### src/rtl/reg_xfer_unit.sv
// Register file with a single internal transfer bus executing MOVE, LOAD, SWAP and READ
// one operation at a time under a valid/ready handshake.
module reg_xfer_unit #(
   parameter  int WIDTH = 16,
   parameter  int NREGS = 4,
   localparam int AW    = $clog2(NREGS)
) (
   input  logic                   clk,
   input  logic                   rst,
   input  logic                   op_valid,
   output logic                   op_ready,
   input  logic [1:0]             op,
   input  logic [AW-1:0]          src,
   input  logic [AW-1:0]          dest,
   input  logic [WIDTH-1:0]       data_in,
   output logic [WIDTH-1:0]       data_out,
   output logic                   out_valid,
   output logic                   done,
   output logic                   err,
   output logic [NREGS*WIDTH-1:0] regs_flat
);

   localparam logic [1:0] OP_MOVE = 2'b00;
   localparam logic [1:0] OP_LOAD = 2'b01;
   localparam logic [1:0] OP_SWAP = 2'b10;
   localparam logic [1:0] OP_READ = 2'b11;

   typedef enum logic [1:0] {IDLE, EXEC, SWAP2} state_t;

   state_t           state, state_nx;
   logic [1:0]       op_q;
   logic [AW-1:0]    src_q, dest_q;
   logic [WIDTH-1:0] regs [NREGS];
   logic [WIDTH-1:0] bus, tmp;
   logic             accept, bad;
   logic             done_nx, err_nx, ov_nx;
   logic             wr_dest, wr_src, ld_out;

   // Index width can exceed the register count when NREGS is not a power of two.
   function automatic logic idx_ok(input logic [AW-1:0] idx);
      return int'(idx) < NREGS;
   endfunction

   assign op_ready = (state == IDLE) && !rst;
   assign accept   = op_valid && op_ready;
   assign bad      = ((op_q != OP_LOAD) && !idx_ok(src_q)) ||
                     ((op_q != OP_READ) && !idx_ok(dest_q));

   always_ff @(posedge clk) begin
      if (rst) state <= IDLE;
      else     state <= state_nx;
   end

   always_comb begin
      state_nx = state;
      done_nx  = 1'b0;
      err_nx   = 1'b0;
      ov_nx    = 1'b0;
      wr_dest  = 1'b0;
      wr_src   = 1'b0;
      ld_out   = 1'b0;
      case (state)
         IDLE: begin
            if (op_valid) state_nx = EXEC;
         end
         EXEC: begin
            case (op_q)
               OP_SWAP: begin
                  wr_dest  = !bad;
                  state_nx = SWAP2;
               end
               OP_READ: begin
                  ld_out   = !bad;
                  ov_nx    = !bad;
                  done_nx  = 1'b1;
                  err_nx   = bad;
                  state_nx = IDLE;
               end
               default: begin
                  wr_dest  = !bad;
                  done_nx  = 1'b1;
                  err_nx   = bad;
                  state_nx = IDLE;
               end
            endcase
         end
         SWAP2: begin
            wr_src   = !bad;
            done_nx  = 1'b1;
            err_nx   = bad;
            state_nx = IDLE;
         end
         default: state_nx = IDLE;
      endcase
   end

   always_ff @(posedge clk) begin
      if (rst) begin
         for (int i = 0; i < NREGS; i++) regs[i] <= '0;
         bus       <= '0;
         tmp       <= '0;
         data_out  <= '0;
         op_q      <= OP_MOVE;
         src_q     <= '0;
         dest_q    <= '0;
         done      <= 1'b0;
         err       <= 1'b0;
         out_valid <= 1'b0;
      end else begin
         done      <= done_nx;
         err       <= err_nx;
         out_valid <= ov_nx;
         // tmp captures the old destination so SWAP can restore it into src one edge later.
         if (accept) begin
            op_q   <= op;
            src_q  <= src;
            dest_q <= dest;
            bus    <= (op == OP_LOAD) ? data_in : (idx_ok(src) ? regs[src] : '0);
            tmp    <= idx_ok(dest) ? regs[dest] : '0;
         end
         if (wr_dest) regs[dest_q] <= bus;
         if (wr_src)  regs[src_q]  <= tmp;
         if (ld_out)  data_out     <= bus;
      end
   end

   for (genvar i = 0; i < NREGS; i++) begin : g_flat
      assign regs_flat[i*WIDTH +: WIDTH] = regs[i];
   end

endmodule
### config.mk
export PLATFORM = asap7
export DESIGN_NAME = reg_xfer_unit
export DESIGN_NICKNAME = d
export VERILOG_FILES = /design/src/rtl/reg_xfer_unit.sv
export SDC_FILE = /design/constraint.sdc
export NUM_CORES = 1
export LEC_CHECK = 0
export BUFFER_PORTS_ARGS = -buffer_cell BUFx2_ASAP7_75t_R
export CORE_ASPECT_RATIO = 1.25
export CORE_MARGIN = 1.2
export CORE_UTILIZATION = 55
export CORNER = TC
export CTS_CLUSTER_SIZE = 25
export DETAILED_ROUTE_END_ITERATION = 8
export PLACE_DENSITY = 0.8
export SYNTH_ARGS = -nofsm -noshare
export SYNTH_HDL_FRONTEND = slang
export SYNTH_SLANG_ARGS = --single-unit
### constraint.sdc
# times in ps, capacitances in fF
create_clock -name clk -period 469 [get_ports clk]
set_input_delay 70.35 -clock clk [delete_from_list [all_inputs] [get_ports clk]]
set_output_delay 70.35 -clock clk [all_outputs]
set_load 5 [all_outputs]
======== Yosys cells after proc, flatten, opt, wreduce, memory -nomap -nowiden ========
Memory sizes are Yosys's and may differ from the RTL's. A register that Yosys moved wholly into a read port is not among the register bits.
Index checks and enable logic that the tools add are counted.
cells by class
  reduce and logical (&&, ||, !) cells .... 6
  eq/ne operators ......................... 6
  muxes and demuxes ....................... 25
operators by type and width
  operator              count
  $mux W16              3
  $reduce_or A16 Y1     2
  $mux W1               16
  $mux W2               4
  $eq A2 B2 Y1 const B  3
  $eq A2 B1 Y1 const B  2
  $pmux W2 S2           1
  $logic_and A1 B1 Y1   2
  $logic_not A2 Y1      1
  $ne A2 B2 Y1 const B  1
  $pmux W1 S2           1
  $logic_not A1 Y1      1
word-level totals
  RAM bits ................................ 64
  memories ................................ 1
  output and inout port bits .............. 84
  word-level logic and storage cells ...... 46
  input port bits ......................... 25
  register bits after elaboration ......... 42
memory list
  name  words  bits a word  rd ports  clocked after memory_dff  wr ports  line  text
  regs  4      16           6         1                         4         33    logic [WIDTH-1:0] regs [NREGS];

======== Depth between registers and ports, before layout ========
Gate-level depths: netlist of run 1.
  depth after elaboration ................. 9
  mapped depth ............................ 9
  mapped depth without buffers ............ 6

======== Least setup slack after synthesis of run 1 ========
OpenSTA, ideal clock, no wires.
  path type ............................... flip-flop to flip-flop
  start ................................... reg op_q[0]
  end ..................................... mem regs[2][10]
  data required time ...................... 450.6 ps
  period minus slack after synthesis ...... 290.2 ps
  arrival ................................. 271.9 ps
  buffers on the path ..................... 3
  setup time .............................. 18.4 ps
  stages on the path, launching flop included .. 9
  slack ................................... 178.8 ps
  path through ............................ DFFHQNx1 NOR2x2 OR4x1 BUFx6f OA33x2 BUFx6f BUFx12f OAI21x1 OA21x2
RTL lines
  element                 line  text
  start, declared         31    logic [1:0] op_q;
  start signal, assigned  115   op_q <= op;
  end, declared           33

==> impl_summary.md, run 1 <==
CTS
After clock tree synthesis, the clock-pin slew on the worst setup and hold paths is 14 ps. At the later pin of the worst-skew pair, clock insertion delay measures 83 ps. The post-cts resize count is 0. The number of setup buffers added after CTS is 0. The TritonCTS clock tree is done. The tree built by TritonCTS fans out to 122 sinks.

TritonCTS created 17 clock buffers. The maximum level of the CTS H-tree is 4. The tree is rooted in a BUFx4_ASAP7_75t_R. In this run, post-CTS hold repair placed 0 buffers.

The number of buffers on the longest clock path is 2.

Layout
The layout filler cell count is 811. The finished layout holds 926 standard cells, fillers aside. The layout overhead on the synthesized area is 14.1%. The share of post-route cells with drive strength above 1 is 44.9%. The number of diodes added for antenna fixing is 0. The number of nets in the final layout is 834.

Power
The leakage power summed over all cells is 103 nW. The switching fraction of total power is 24.4%. The analysis attributes to net switching a power of 206 µW. The cell area power density is 8050 nW/µm².

The part of the total power dissipated in the clock network is 46.4%. Total power for the finished layout comes to 843 µW. The worst IR drop on VDD is 2.80 mV. The proportion of power drawn by flip-flops and latches is 40.8%.

The internal power consumption is 637 µW. Combinational logic burns 12.8% of the power.

Floorplan
The horizontal die dimension is 14.0 µm. 109 I/O pins were placed. The initial cell density of the core is 56.8%. The region available for standard cell placement spans 161 µm². The floorplan has 52 rows. The die covers 235 µm².

Measured along the y axis, the die boundary spans 16.8 µm.

Synthesis
In this run the mean area of a mapped cell was 0.125 µm². The cell area that synthesis handed to floorplanning was 91.7 µm². The share of flip-flops with an asynchronous set or reset after synthesis is 0%. Ranked by total cell area, the synthesized netlist is headed by DFFHQNx1_ASAP7_75t_R, OA211x2_ASAP7_75t_R, NAND2x1_ASAP7_75t_R, OA21x2_ASAP7_75t_R, INVx1_ASAP7_75t_R. The number of different library cells used by synthesis comes to 30.

After synthesis, the largest area contributor takes up 38.8% of total cell area. The synthesis warning total is 1. In the post-synthesis netlist, the cell with the most instances is DFFHQNx1_ASAP7_75t_R. The sequential area share after synthesis is 38.8%. In the synthesized netlist the dominant register cell turns out to be DFFHQNx1_ASAP7_75t_R.

The synthesized design spends more area on one cell type than any other, namely DFFHQNx1_ASAP7_75t_R. Counting every instance in the synthesized netlist gives 733. The number of synthesized register bits is 122. Counting every net in the synthesized netlist gives 758. Counting instances in the post-synthesis netlist gives the leading cell types as DFFHQNx1_ASAP7_75t_R, OA211x2_ASAP7_75t_R, NAND2x1_ASAP7_75t_R.

Detailed routing
The M3 layer wire length in the routed design is 918 µm. In the routed layout, each cell is associated on average with a via count of 7.60. The routed layout has 7036 vias. The M2 wire length is 748 µm. After detailed routing, the M4 layer carries 246 µm of wire. The highest metal layer used by the detailed router is M5. After detailed routing, the average wire length per cell comes to 2.13 µm. The detail route stage leaves a number of antenna-violating nets equal to 0. The first detailed-routing pass ran for 4 iterations.

For this block, the initial DRC count from the detailed router was 177. For this block, the routed nets add up to 1980 µm of wire. After detailed routing, the number of remaining DRC violations is 0.

Critical path
STA classifies the critical path startpoint as a register. The worst setup path is of the register to register kind. The critical path endpoint category is a register. The worst-path maximum fanout is 32.

The critical path data arrival time is 423 ps. The required time of the critical path is 538 ps.

Placement
The HPWL after detailed placement is 1490 µm. The post-placement worst setup slack is 85.6 ps. The placer's final routability congestion estimate is 0.611. The placed cell count is 894. The number of port buffers is 107.

Timing
For the finished layout, the period the worst path requires is 355 ps. The relative max-transition margin is 45.8%. The setup TNS after final layout is 0 ps. Between clock sinks in the finished design, the worst skew comes to 4.90 ps. Setup repair after global routing left no endpoint under its margin. The worst path meets setup with 114 ps of slack. The worst-margin pin slew is 173 ps.

The maximum clock frequency is 2.82 GHz. Setup violations remaining at the end of the flow were counted as 0. The final count of pins violating max slew is 0.

The final hold violation count is 0. In the finished design, the share of the clock period the worst path needs comes to 75.6%. Final hold analysis gives a worst-case slack of 24.9 ps.

Flow run
Max-cap violations in this run came to 0.

Run status
The run finished with clean final reports.

Global route
Across every metal layer, demand over resource in global routing totals 10.4%. The first global-routing pass estimated 3130 µm of wire. The pin count of the biggest net entering global routing is 42. The via count of the first global-routing pass is 6152. The residual overflow from global routing is 0.

Hold path
The type of the tightest min-delay check is input pin to register.
-- flip-flops by register name (all words and copies together) (netlist names) --
name / cells
op_q: 2
state: 2
tmp: 16
out_valid: 1
src_q: 2
regs: 64
data_out: 16
done: 1
dest_q: 2
bus: 16
-- worst max-delay path, stage by stage (launching register included) --
cell                  delay [ps]
DFFHQNx1_ASAP7_75t_R          70
INVx1_ASAP7_75t_R             33
OR3x1_ASAP7_75t_R             36
BUFx3_ASAP7_75t_R             37
OA33x2_ASAP7_75t_R            99
OAI21x1_ASAP7_75t_R           23
OA21x2_ASAP7_75t_R            26
-- layer usage --
metal,GRT usage [%],vias up
M1,-,2666
M5,3.11,0
M2,24.6,3724
M6,0,0
M4,3.44,79
M3,19.5,567
M7,0,-
-- cells in the final DEF (no fill, tap or decap), types with 3 or more instances in the layout --
master / n
INVx3_ASAP7_75t_R: 4
AO21x1_ASAP7_75t_R: 3
BUFx3_ASAP7_75t_R: 7
DFFHQNx1_ASAP7_75t_R: 122
OA21x2_ASAP7_75t_R: 80
NAND2x1_ASAP7_75t_R: 102
AO32x1_ASAP7_75t_R: 15
AND2x2_ASAP7_75t_R: 17
AND3x1_ASAP7_75t_R: 4
OAI22x1_ASAP7_75t_R: 16
BUFx10_ASAP7_75t_R: 20
INVx1_ASAP7_75t_R: 100
OAI21x1_ASAP7_75t_R: 33
AND5x1_ASAP7_75t_R: 3
BUFx2_ASAP7_75t_R: 108
BUFx24_ASAP7_75t_R: 3
BUFx6f_ASAP7_75t_R: 4
OR4x1_ASAP7_75t_R: 3
OA211x2_ASAP7_75t_R: 109
OR2x2_ASAP7_75t_R: 3
OR3x1_ASAP7_75t_R: 25
NOR2x1_ASAP7_75t_R: 24
-- logic make-up (layout without fill, tap and decap cells) --
kind of cell           after synthesis  in the layout  share of synthesized area [%]
other                                1              1                         0.0477
buffers and inverters              163            252                           10.6
flip-flops                         122            122                           38.8
AO/OA/AOI/OAI                      262            262                           32.5
AND/OR/NAND/NOR                    185            185                           18.0
-- power groups by stage --
stage | logic [mW] | clock network (mW) | registers [mW]
finish | 0.108 | 0.391 | 0.344
global route | 0.113 | 0.402 | 0.345
CTS | 0.108 | 0.392 | 0.344
detailed placement | 0.107 | 0 | 0.353
global placement | 0.106 | 0 | 0.352
floorplan | 0.0915 | 0 | 0.351
-- final timing paths --
kind | startpoint | endpoint | slack, ps | depth (start not counted)
setup / recovery | state[0] | regs[2][13] | 114 | 6
hold / removal | op[0] | op_q[0] | 25 | 2
setup reg to reg | state[0] | regs[2][13] | 114 | 6
hold reg to reg | regs[2][5] | regs[2][5] | 67 | 2
-- through the flow --
| step | cell area [µm²] | utilization (%) |
|---|---|---|
| 2_1_floorplan | 91.7 | - |
| 3_3_place_gp | 98.5 | 61.0 |
| 6_report | 105 | 64.8 |
| 5_1_grt | 105 | 64.8 |
| 3_5_place_dp | 98.5 | 61.0 |
| 4_1_cts | 105 | 64.8 |
-- final cells by class --
type                    count  area, µm²  share of cell area (%)
multi-input cells         447       46.3                    44.3
flip-flops and latches    122       35.6                    34.0
repair buffers            118       9.00                    8.59
clock buffers              27       5.80                    5.54
inverters                 102       4.49                    4.29
well taps                 104       3.03                    2.90
clock inverters             5      0.394                   0.376
tie cells                   1     0.0437                  0.0418
No activity file was read; power rests on OpenSTA's default activity.
==> inputs of run 2 (changes only) <==
--- a/config.mk
+++ b/config.mk
@@ -8,11 +8,11 @@
 export BUFFER_PORTS_ARGS = -buffer_cell BUFx2_ASAP7_75t_R
 export CORE_ASPECT_RATIO = 1.25
 export CORE_MARGIN = 1.2
-export CORE_UTILIZATION = 55
+export CORE_UTILIZATION = 52
 export CORNER = TC
 export CTS_CLUSTER_SIZE = 25
 export DETAILED_ROUTE_END_ITERATION = 8
-export PLACE_DENSITY = 0.8
+export PLACE_DENSITY = 0.79
 export SYNTH_ARGS = -nofsm -noshare
 export SYNTH_HDL_FRONTEND = slang
 export SYNTH_SLANG_ARGS = --single-unit
==> constraint.sdc (replaced) <==
# times in ps, capacitances in fF
create_clock -name clk -period 290 [get_ports clk]
set_input_delay 43.5 -clock clk [delete_from_list [all_inputs] [get_ports clk]]
set_output_delay 43.5 -clock clk [all_outputs]
set_load 5 [all_outputs]
==> impl_summary.md, run 2 (synthesis results as in run 1) <==
Layout
The multi-input logic area is 46.6 µm² (was 46.3 µm²). The post-layout instance count excluding filler cells is 962 (was 926). The number of diodes added for antenna fixing is 0 (unchanged). The sequential cell area in the final layout is 35.6 µm² (about the same). The register bank with the most flops is regs (unchanged). The share of post-route cells with drive strength above 1 is 47.0% (was 44.9%). The number of nets in the final layout was 866 (was 834).

The most common library cell in the layout ignoring fill and taps was DFFHQNx1_ASAP7_75t_R (unchanged). The flip-flop count of the largest register, all copies and words added is 64 (unchanged). Most frequent cells in the layout: DFFHQNx1_ASAP7_75t_R, OA211x2_ASAP7_75t_R, BUFx2_ASAP7_75t_R (unchanged). The layout filler cell count came to 894 (was 811).

The layout overhead on the synthesized area is 18.1% (was 14.1%).

Global route
The wire length of the first global-routing pass is 3150 µm (was 3130 µm). The via count of the first global-routing pass is 6274 (was 6152). The global-route usage over all layers was 9.82% (was 10.4%).

The M2 layer usage reported by global route was 22.5% (was 24.6%). The residual overflow from global routing came to 0 (unchanged). The global-route track usage on M3 is 19.2% (was 19.5%). The routing usage on M4 is 2.95% (was 3.44%). The layer with the highest usage is M2 (unchanged). The pin count of the biggest net entering global routing was 66 (was 42).

Critical path
The slowest cell on the critical path was DFFHQNx1_ASAP7_75t_R (was OA33x2_ASAP7_75t_R). Critical path, cell by cell: INVx1, AND5x1, AO21x2, NAND2x2, AO32x1 (was INVx1, OR3x1, BUFx3, OA33x2, OAI21x1, OA21x2). The worst setup path category is register to register (unchanged). The worst-path maximum fanout is 9 (was 32).

The buffer and inverter count on the worst path is 1 (was 2). The critical path data arrival time is 359 ps (was 423 ps). The kind of cell with the highest combined delay on the critical path is simple AND/OR/NAND/NOR gates (was compound AO/OA/AOI/OAI gates). The delay contributed by the slowest stage of the critical path is 69 ps (was 99 ps). The critical path endpoint category is a register (unchanged).

The required time of the critical path is 366 ps (was 538 ps). The kind of launch point of the worst setup path is a register (unchanged).

Timing
The relative max-transition margin came to 62.8% (was 45.8%). The worst-margin pin slew was 119 ps (was 173 ps). The final worst clock skew was 5.27 ps (was 4.90 ps). The final hold violation count is 0 (unchanged). The smallest hold slack was 10.8 ps (was 24.9 ps). The maximum clock frequency is 3.53 GHz (was 2.82 GHz). The minimum clock period after layout is 284 ps (was 355 ps). The total setup violations reported at the end of the flow is 0 (unchanged). The post-route clock period utilization is 97.8% (was 75.6%). The setup TNS after final layout is 0 ps (unchanged). Setup repair after global routing missed its margin: no (unchanged).

The final count of pins violating max slew is 0 (unchanged).

Floorplan
The horizontal die dimension is 14.3 µm (was 14.0 µm). The initial cell density of the core is 53.2% (was 56.8%). The number of top-level pins is 109 (unchanged). The height of the die is 17.3 µm (was 16.8 µm). The die outline area was 246 µm² (was 235 µm²).

The area of the placeable core is 172 µm² (was 161 µm²). The standard-cell row count is 54 (was 52).

Placement
The placed cell count is 926 (was 894). The placer's final routability congestion estimate was 0.614 (was 0.611). The number of port buffers is 107 (unchanged). The half-perimeter wire length of the detailed placement result is 1550 µm (was 1490 µm).

CTS
The clock latency reported for the late side of the worst-skew pair is 84 ps (was 83 ps). The number of buffers on the longest clock path is 2 (unchanged). The sink count of the clock tree is 122 (unchanged).

The TritonCTS clock tree is done (unchanged). The number of buffers created by CTS is 17 (unchanged). The maximum level of the CTS H-tree came to 4 (unchanged). The clock-pin slew reported for the worst setup and hold paths after clock tree synthesis was 16 ps (was 14 ps). The post-CTS setup buffer count is 0 (unchanged). The clock root buffer master is BUFx4_ASAP7_75t_R (unchanged).

Hold path
The type of the tightest min-delay check was input pin to register (unchanged).

Power
The worst IR drop on VDD is 4.32 mV (was 2.80 mV). The leakage power summed over all cells is 109 nW (was 103 nW). The cell area power density is 12500 nW/µm² (was 8050 nW/µm²).

Run status
Status: completed (unchanged).

Flow run
The number of max-cap violations was 0 (unchanged).

Detailed routing
The total wire length is 2080 µm (was 1980 µm). The via count normalized by instance count was 7.37 (was 7.60). The length of the first detailed-routing pass in iterations is 4 (unchanged).

The wire length per cell is 2.16 µm (was 2.13 µm). The count of antenna-violating nets left after detailed routing is 0 (unchanged). The via count is 7086 (was 7036). The number of remaining DRC errors was 0 (unchanged). The number of DRC markers in iteration 0 is 189 (was 177).
-- run 2: cell count changes in the layout (fill, tap and decap cells not counted), sizes merged --
cell	previous run	this run
AO21	4	5
CKINVDC	0	3
NAND2	104	105
INV	107	109
BUF	145	170
-- run 2: layout make-up --
cell class / count / area share, %
Clock buffer: 22 / 4.48
Clock inverter: 10 / 1.56
Inverter: 102 / 4.15
Multi-Input combinational cell: 449 / 43.0
Sequential cell: 122 / 32.9
Tap cell: 108 / 2.91
Tie cell: 1 / 0.0404
Timing Repair Buffer: 148 / 11.0
-- run 2: where the power goes --
| part | leakage (nW) | total, mW | internal [mW] | switching (mW) |
|---|---|---|---|---|
| combinational | 72.9 | 0.180 | 0.0811 | 0.0988 |
| sequential | 27.1 | 0.556 | 0.528 | 0.0275 |
| clock | 8.73 | 0.616 | 0.375 | 0.241 |
-- run 2: what timing repair did --
item                                   4_1_cts  5_1_grt
setup endpoints to repair                   15       16
gates cloned                                 0        2
resized for setup                            1        2
endpoints found under the hold margin        2        0
pin swaps                                    1        1
hold buffers                                 2        0
-- run 2: routing by layer --
metal  routed length (µm)  share of wire [%]
M7                      0                  0
M3                    976                 47
M6                      0                  0
M5                     71                3.4
M2                    788                 38
M4                    237                 11
-- run 2: tightest hold or removal path: stages --
cell and delay (ps):
BUFx2_ASAP7_75t_R 15, BUFx2_ASAP7_75t_R 19, OA211x2_ASAP7_75t_R 31
-- run 2: path summary, 6_finish.rpt --
kind	from	end	slack, ps	cells after the start
min	op[0]	op_q[0]	11	3
max reg2reg	state[0]	regs[0][5]	6	5
max	state[0]	regs[0][5]	6	5
min reg2reg	regs[2][13]	regs[2][13]	67	2
-- run 2: stage by stage --
step           cell area (µm²)  utilization (%)  setup WS [ps]  power, mW
2_1_floorplan             91.7                -         -0.248      0.715
6_report                   108             62.8           6.37       1.35
5_1_grt                    108             62.8           1.68       1.38
3_5_place_dp               101             58.8         -0.421      0.748
4_1_cts                    108             62.7          0.744       1.35
3_3_place_gp               101             58.8           3.72      0.745
